--- config.mk ---
export PLATFORM = asap7
export DESIGN_NAME = cic_comp_fir
export DESIGN_NICKNAME = d
export VERILOG_FILES = /design/src/rtl/cic_comp_pkg.sv /design/src/rtl/cic_comp_mac.sv /design/src/rtl/cic_comp_fir.sv
export SDC_FILE = /design/constraint.sdc
export NUM_CORES = 2
export LEC_CHECK = 0
export BUFFER_PORTS_ARGS = -buffer_cell BUFx4_ASAP7_75t_R
export CORE_MARGIN = 1.2
export CORE_UTILIZATION = 50
export CORNER = BC
export CTS_BUF_LIST = BUFx8_ASAP7_75t_R BUFx16f_ASAP7_75t_R
export DETAILED_ROUTE_END_ITERATION = 8
export PLACE_DENSITY = 0.76
export SLEW_MARGIN = 20
export SYNTH_ARGS = -nofsm -noshare
export SYNTH_HDL_FRONTEND = slang
export SYNTH_SLANG_ARGS = --single-unit
--- constraint.sdc ---
# times in ps, capacitances in fF
create_clock -name clk_i -period 860 [get_ports clk_i]
set_input_delay 129 -clock clk_i [delete_from_list [all_inputs] [get_ports clk_i]]
set_output_delay 129 -clock clk_i [all_outputs]
set_load 0.5 [all_outputs]
--- src/rtl/cic_comp_pkg.sv ---
// Shared types, default widths and compensation coefficients for the CIC compensation FIR.
// Coefficients are Q1.15, symmetric, summing to 32768 so DC gain is exactly one.
package cic_comp_pkg;

   localparam int unsigned NTAPS_DEF     = 16;
   localparam int unsigned DIN_W_DEF     = 22;
   localparam int unsigned COEF_W_DEF    = 16;
   localparam int unsigned DOUT_W_DEF    = 16;
   localparam int unsigned OUT_SHIFT_DEF = 21;

   typedef enum logic [1:0] {
      StIdle,
      StMac,
      StRound
   } fir_state_e;

   localparam logic signed [15:0] COEF [16] = '{
      -16'sd40,   16'sd112,   16'sd256,  -16'sd96,
      -16'sd728,  16'sd512,   16'sd2976,  16'sd13392,
      16'sd13392, 16'sd2976,  16'sd512,  -16'sd728,
      -16'sd96,   16'sd256,   16'sd112,  -16'sd40
   };

   // Taps beyond the stored table read as zero.
   function automatic logic signed [15:0] coef_at(input int unsigned k);
      return (k < 16) ? COEF[k[3:0]] : '0;
   endfunction

endpackage

--- src/rtl/cic_comp_mac.sv ---
// Signed multiply-accumulate with synchronous clear and enable; one product per clock.
module cic_comp_mac #(
   parameter int unsigned A_W   = 22,
   parameter int unsigned B_W   = 16,
   parameter int unsigned ACC_W = 42
) (
   input  logic                    clk_i,
   input  logic                    rstn_i,
   input  logic                    clr_i,
   input  logic                    en_i,
   input  logic signed [A_W-1:0]   a_i,
   input  logic signed [B_W-1:0]   b_i,
   output logic signed [ACC_W-1:0] acc_o
);

   logic signed [A_W+B_W-1:0] prod;
   logic signed [ACC_W-1:0]   acc_q;

   assign prod  = a_i * b_i;
   assign acc_o = acc_q;

   always_ff @(posedge clk_i or negedge rstn_i) begin
      if (!rstn_i) begin
         acc_q <= '0;
      end else if (clr_i) begin
         acc_q <= '0;
      end else if (en_i) begin
         acc_q <= acc_q + ACC_W'(prod);
      end
   end

endmodule

--- src/rtl/cic_comp_fir.sv ---
// Serial CIC compensation FIR: accepts one sample, runs NTAPS MAC cycles, then rounds,
// saturates and emits one output with a single-cycle valid pulse.
module cic_comp_fir
   import cic_comp_pkg::*;
#(
   parameter int unsigned NTAPS     = NTAPS_DEF,
   parameter int unsigned DIN_W     = DIN_W_DEF,
   parameter int unsigned COEF_W    = COEF_W_DEF,
   parameter int unsigned DOUT_W    = DOUT_W_DEF,
   parameter int unsigned OUT_SHIFT = OUT_SHIFT_DEF
) (
   input  logic                     clk_i,
   input  logic                     rstn_i,
   input  logic                     valid_i,
   input  logic signed [DIN_W-1:0]  data_i,
   output logic                     ready_o,
   output logic signed [DOUT_W-1:0] data_o,
   output logic                     valid_o
);

   localparam int unsigned CNT_W = $clog2(NTAPS);
   localparam int unsigned ACC_W = DIN_W + COEF_W + CNT_W;

   localparam logic signed [ACC_W-1:0] HALF    = ACC_W'(1) << (OUT_SHIFT - 1);
   localparam logic signed [ACC_W-1:0] SAT_MAX = (ACC_W'(1) << (DOUT_W - 1)) - ACC_W'(1);
   localparam logic signed [ACC_W-1:0] SAT_MIN = ~SAT_MAX;

   fir_state_e               state_q, state_d;
   logic [CNT_W-1:0]         tap_q;
   logic signed [DIN_W-1:0]  x_q [NTAPS];
   logic signed [DIN_W-1:0]  x_sel;
   logic signed [COEF_W-1:0] coef_sel;
   logic signed [ACC_W-1:0]  acc;
   logic signed [ACC_W-1:0]  rnd;
   logic signed [ACC_W-1:0]  shifted;
   logic signed [DOUT_W-1:0] sat;
   logic signed [DOUT_W-1:0] data_q;
   logic                     valid_q;
   logic                     accept;
   logic                     mac_clr;
   logic                     mac_en;

   assign ready_o  = (state_q == StIdle);
   assign data_o   = data_q;
   assign valid_o  = valid_q;
   assign x_sel    = x_q[tap_q];
   assign coef_sel = COEF_W'(coef_at(32'(tap_q)));

   always_comb begin
      state_d = state_q;
      accept  = 1'b0;
      mac_clr = 1'b0;
      mac_en  = 1'b0;
      unique case (state_q)
         StIdle: begin
            if (valid_i) begin
               accept  = 1'b1;
               mac_clr = 1'b1;
               state_d = StMac;
            end
         end
         StMac: begin
            mac_en = 1'b1;
            if (tap_q == CNT_W'(NTAPS - 1)) begin
               state_d = StRound;
            end
         end
         StRound: state_d = StIdle;
         default: state_d = StIdle;
      endcase
   end

   always_ff @(posedge clk_i or negedge rstn_i) begin
      if (!rstn_i) begin
         state_q <= StIdle;
         tap_q   <= '0;
      end else begin
         state_q <= state_d;
         tap_q   <= (state_q == StMac) ? tap_q + 1'b1 : '0;
      end
   end

   always_ff @(posedge clk_i or negedge rstn_i) begin
      if (!rstn_i) begin
         for (int i = 0; i < NTAPS; i++) begin
            x_q[i] <= '0;
         end
      end else if (accept) begin
         x_q[0] <= data_i;
         for (int i = 1; i < NTAPS; i++) begin
            x_q[i] <= x_q[i-1];
         end
      end
   end

   cic_comp_mac #(
      .A_W   (DIN_W),
      .B_W   (COEF_W),
      .ACC_W (ACC_W)
   ) u_mac (
      .clk_i  (clk_i),
      .rstn_i (rstn_i),
      .clr_i  (mac_clr),
      .en_i   (mac_en),
      .a_i    (x_sel),
      .b_i    (coef_sel),
      .acc_o  (acc)
   );

   // Round half up, then clamp to the output range.
   always_comb begin
      rnd     = acc + HALF;
      shifted = rnd >>> OUT_SHIFT;
      if (shifted > SAT_MAX) begin
         sat = SAT_MAX[DOUT_W-1:0];
      end else if (shifted < SAT_MIN) begin
         sat = SAT_MIN[DOUT_W-1:0];
      end else begin
         sat = shifted[DOUT_W-1:0];
      end
   end

   always_ff @(posedge clk_i or negedge rstn_i) begin
      if (!rstn_i) begin
         data_q  <= '0;
         valid_q <= 1'b0;
      end else begin
         valid_q <= (state_q == StRound);
         if (state_q == StRound) begin
            data_q <= sat;
         end
      end
   end

endmodule

# Yosys cells after proc, flatten, opt, wreduce, memory -nomap -nowiden
# Memory sizes are Yosys's and may differ from the RTL's.
# Index checks and enable logic that the tools add are counted.
[op_classes] n_reduce_logical=3 n_bitwise=1 n_addsub=3 muxes=16 n_lt_le_gt_ge=3 n_eq_ne=5 multipliers=1
[op_table] cell="$bmux W22 S4" n=1
[op_table] cell="$mux W42" n=2
[op_table] cell="$mux W16" n=4
[op_table] cell="$mux W22" n=2
[op_table] cell="$add A42 B22 Y42 const B" n=1
[op_table] cell="$add A42 B38 Y42" n=1
[op_table] cell="$mul A22 B16 Y38" n=1
[op_table] cell="$gt A21 B16 Y1 const B" n=1
[op_table] cell="$lt A21 B16 Y1 const B" n=1
[op_table] cell="$ge A5 B5 Y1 const B" n=1
[op_table] cell="$not A4 Y5" n=1
[op_table] cell="$add A4 B1 Y4 const B" n=1
[op_table] cell="$eq A4 B4 Y1 const B" n=1
[op_table] cell="$mux W2" n=2
[op_table] cell="$mux W4" n=1
[op_table] cell="$ne A2 B2 Y1 const B" n=2
[op_table] cell="$pmux W2 S2" n=1
[op_table] cell="$mux W1" n=3
[op_table] cell="$eq A2 B1 Y1 const B" n=1
[op_table] cell="$eq A2 B2 Y1 const B" n=1
[op_table] cell="$logic_not A2 Y1" n=1
[op_table] cell="$reduce_and A2 Y1" n=1
[op_table] cell="$reduce_bool A2 Y1" n=1
[word_totals] input_bits=25 mem_count=1 rom_bits=256 ff_bits=417 output_inout_bits=18
[mem_list] memory="(name not given)" depth=16 width=16 rd=1 rd_ports_with_merged_regs=0 write_ports=0 line_no="cic_comp_pkg.sv:26" source="return (k < 16) ? COEF[k[3:0]] : '0;"

# Longest topological paths before layout
[logic_depth] word_depth=8 ltp_mapped=38 depth_no_buf=30

# By module
# Synthesis repeated with hierarchy kept, for this count alone.
[unflattened] cells_unflattened=4107 area_unflattened_um2=526.163
[by_module_without_submodules] mod="cic_comp_fir" area_per_inst_um2=290.521 cells_each=1927 n_inst=1
[by_module_without_submodules] mod="cic_comp_mac" area_per_inst_um2=235.642 cells_each=2180 n_inst=1

# Worst setup path after synthesis
# No wires, ideal clock.
[synth_timing] path_type="reg2reg" from="reg tap_q[0]" to="reg u_mac.acc_q[37] (netlist: u_mac.acc_o[37])" arrival_time_ps=894.4 synth_period_minus_slack_ps=910.1 required_time_ps=844.3 path_slack_ps=-50.1 path_buffers=9 stages_incl_launch_ff=34 setup_ps=15.7 cell_sequence="DFFASRHQNx1 > BUFx6f > BUFx3 > BUFx2 > BUFx2 > BUFx2 > BUFx2 > BUFx2 > BUFx2 > NAND2x1 > OA211x2 > OR4x1 > AND4x1 > BUFx2 > NAND2x1 > FAx1 > FAx1 > INVx1 > FAx1 > INVx1 > FAx1 > FAx1 > FAx1 > XOR2x2 > NAND2x1 > OR2x2 > AND3x1 > AO21x1 > AO21x2 > OR4x1 > NAND3x1 > AO21x1 > XNOR2x2 > OAI22x1"
[synth_via] elab_chain_cells=8 elab_cells_between_ends=11
[synth_lines] element="from (decl)" line_no="cic_comp_fir.sv:29" source="logic [CNT_W-1:0] tap_q;"
[synth_lines] element="from (signal assigned)" line_no="cic_comp_fir.sv:79" source="tap_q <= (state_q == StMac) ? tap_q + 1'b1 : '0;"
[synth_lines] element="$not A4 Y5 (implied by the code) (*)" line_no="cic_comp_pkg.sv:26, cic_comp_fir.sv:46"
[synth_lines] element="$mem_v2 Z16 W16 or $bmux W22 S4 (tied branches)"
[synth_lines] element="$mux W16 (implied by the code) or $mux W22 (tied branches) (2 in a row)" line_no="cic_comp_pkg.sv:26, cic_comp_fir.sv:46"
[synth_lines] element="$mul A22 B16 Y38 (*)" line_no="cic_comp_mac.sv:19" source="assign prod = a_i * b_i;"
[synth_lines] element="$add A42 B38 Y42 (*)" line_no="cic_comp_mac.sv:28" source="acc_q <= acc_q + ACC_W'(prod);"
[synth_lines] element="$mux W42 (*)" line_no="cic_comp_mac.sv:27" source="end else if (en_i) begin"
[synth_lines] element="$mux W42 (*)" line_no="cic_comp_mac.sv:25" source="end else if (clr_i) begin"
[synth_lines] element="to (signal assigned)" line_no="cic_comp_mac.sv:28"
[synth_lines] element="to (decl)" line_no="cic_comp_mac.sv:17" source="logic signed [ACC_W-1:0] acc_q;"
# Every way passes the cells marked *; elsewhere a longest branch is shown, timed or not. The select of a mux whose other input is x is not followed.
# A chain may end at the register's enable or synchronous reset.

# Worst setup path after layout
# Same ends and word-level chain as after synthesis.

==> metrics.md <==
| Metric | Value |
|---|---|
| First-pass GRT wire length | `14,500 µm` |
| Largest stage delay, worst path | `61 ps` |
| Most used cell, CP | `FAx1` |
| Starting Density | `approximately half` |
| Tmin final | `834 ps` |
| Core area | `around 940 µm²` |
| Synthesized area | `approximately 470 µm²` |
| # fillers | `around 4.6k` |
| Via/cell ratio | `7.38` |
| Cts hold-fix bufs | `0` |
| CTS Root Cell | `BUFx8` |
| Synth Instances | `3,586` |
| Top Ports | `43` |
| Slew headroom | `between 10% and 20%` |
| Die area | `1100 µm²` |
| Routed WL | `between 9000 and 10,000 µm` |
| Final setup viols | `0` |
| Share of cells above drive strength 1 | `a little under a third` |
| # rows | `between 100 and 150` |
| Commonest non-fill, non-tap cell in the layout | `INVx1` |
| CTS clk-pin slew, worst paths | `~15 ps` |
| Post-Place Worst Slack | `18.7 ps` |
| Max Clock Freq | `1200 MHz` |
| # H-tree levels | `1` |
| Sequential-to-total area share from yosys stat | `between 30% and 40%` |
| Antenna-violating nets left | `0` |
| CTS tree | `built` |
| WL/cell | `~2.1 µm` |
| Period utilization | `slightly below 100%` |
| CP Max Fanout | `between 40 and 50` |
| HPWL after DPL | `roughly 6600 µm` |
| Synth Area per Inst | `between 0.1 and 0.15 µm²` |
| Pre-Repair DR Iteration Count | `4` |
| CP delay by family, top | `adder cells` |
| Die X-Extent | `~33 µm` |
| Critical path arrival | `891 ps` |
| Asr flop ratio synth | `100%` |
| I/O Buffers | `between 40 and 50` |
| Max-Cap Viols | `0` |
| Layout net count | `4,167` |
| Worst-margin pin slew | `276 ps` |
| Slowest-stage cell, CP | `FAx1` |
| Clock Latency Late Sink | `82 ps` |
| CTS Buffer Depth | `3` |
| Post-synth cell types | `~40` |
| Initial DRC Count | `between 800 and 900` |
| Clock sinks | `about 410` |
| All-Layer GR Usage | `approximately a tenth` |
| Status | `completed` |
| CP Capture Type | `flip-flop` |
| Clk_skew | `approximately 14 ps` |
| Drc violations | `0` |
| Max-slew violations | `0` |
| Top_reg_cell synth | `DFFASRHQNx1` |
| Fin. Hold Viols | `0` |
| Synth warnings | `1` |
| Buf+Inv Stages, Crit Path | `6` |
| Die Height | `between 30 and 40 µm` |
| Number of global-route vias before repair | `27.9k` |
| Yosys reg bits | `414` |
| Overflow after GRT | `0` |
| WS Path Type | `reg2reg` |
| Required @ worst endpoint | `approximately 900 ps` |
| DP Area | `492 µm²` |
| Area grow syn2layout | `6.79%` |
| # diodes | `0` |
| Most frequent cells in the layout | `INVx1 (504), NAND2x1 (488), DFFASRHQNx1 (414), TIEHIx1 (414), OA21x2 (333)` |
| Placer Congestion | `approximately 0.60` |
| Largest net degree at the start of global routing | `130` |
| Via Count | `roughly 31k` |
| Post-route cell area | `about 500 µm²` |
| CP startpoint kind | `flip-flop` |
| Final Core Density | `a little over half` |
| Hold Crit Class | `reg2reg` |
| Worst Setup Slack, final | `around 26 ps` |
| Clock buffer count from CTS | `23` |
==> metrics by stage <==
| stage | cells | setup TNS [ps] | hold slack (ps) |
|---|---|---|---|
| after floorplan | 3999 | 0 | 37.3 |
| after global placement | 4158 | 0 | 38.3 |
| after detailed placement | 4158 | 0 | 38.5 |
| after CTS | 4198 | 0 | 36.0 |
| after global routing | 4212 | -3.10 | 40.3 |
| final | 4212 | 0 | 38.7 |
==> Yosys cell counts (8+ instances only) <==
cell         number  share of area [%]
INVx1           504                4.7
NAND2x1         496                9.2
DFFASRHQNx1     414                 33
OA21x2          333                7.2
AND2x2          265                4.9
FAx1            228                9.9
BUFx2           223                3.4
OA211x2         139                3.4
XNOR2x2         132                4.5
AO21x1          120                2.2
NOR2x1          106                2.0
OR3x1           102                1.9
AOI21x1          80                2.0
XOR2x2           73                2.5
AND3x1           66                1.2
MAJx2            60                1.7
OR2x2            55                1.0
OAI21x1          47                1.2
OR4x1            30               0.65
OAI22x1          27               0.83
AND4x1           19               0.41
AO32x1           15               0.37
AOI22x1           8               0.25
==> logic make-up (layout without fill, tap and decap cells) <==
group | count (synthesis) | in the layout | synth area share (%)
AND/OR/NAND/NOR | 1153 | 1153 | 21.7
AO/OA/AOI/OAI | 788 | 788 | 18.1
buffers and inverters | 736 | 666 | 8.39
XOR/XNOR | 206 | 206 | 7.01
other | 1 | 414 | 0.00927
flip-flops | 414 | 414 | 33.3
adder cells (fa/ha/maj) | 288 | 288 | 11.5
==> cell type report <==
class | count | area [µm²] | share of cell area [%]
flip-flops and latches | 414 | 157 | 31.2
clock inverters | 12 | 1.63 | 0.324
clock buffers | 28 | 7.81 | 1.55
inverters | 505 | 22.1 | 4.39
repair buffers | 121 | 13.1 | 2.60
multi-input cells | 2435 | 276 | 54.8
tie cells | 414 | 18.1 | 3.59
well taps | 283 | 8.25 | 1.64
==> path summary, 6_finish.rpt <==
check                           from               to  slack (ps)  depth (start not counted)
max in group asynchronous     rstn_i         x_q[115]         589                          4
min in group asynchronous     rstn_i  u_mac.acc_o[34]          58                          1
max                         tap_q[0]  u_mac.acc_o[37]          26                         28
max reg2reg                 tap_q[0]  u_mac.acc_o[37]          26                         28
min reg2reg                data_o[3]        data_o[3]          39                          1
min                        data_o[3]        data_o[3]          39                          1
==> flip-flops by register name, indices dropped and copies added, names as in the netlist <==
signal,flops
state_q,2
data_o,16
tap_q,4
x_q,352
valid_o,1
u_mac.acc_o,39
==> routing by layer <==
layer,global-route usage (%),wire (µm),vias to the layer above
M1,-,-,11184
M2,24.6,3340,17952
M3,20.7,4680,1844
M4,1.40,887,102
M5,1.02,139,0
M6,0,0,0
M7,0,0,-
==> timing repair <==
item / 4_1_cts / 5_1_grt
endpoints found under the setup margin: 0 / 11
setup buffers: 0 / 11
gates resized for setup: 0 / 8
Power is left out: the tool's default activity adds up to more than one toggle a clock period on the data nets, which glitch-free logic cannot reach.
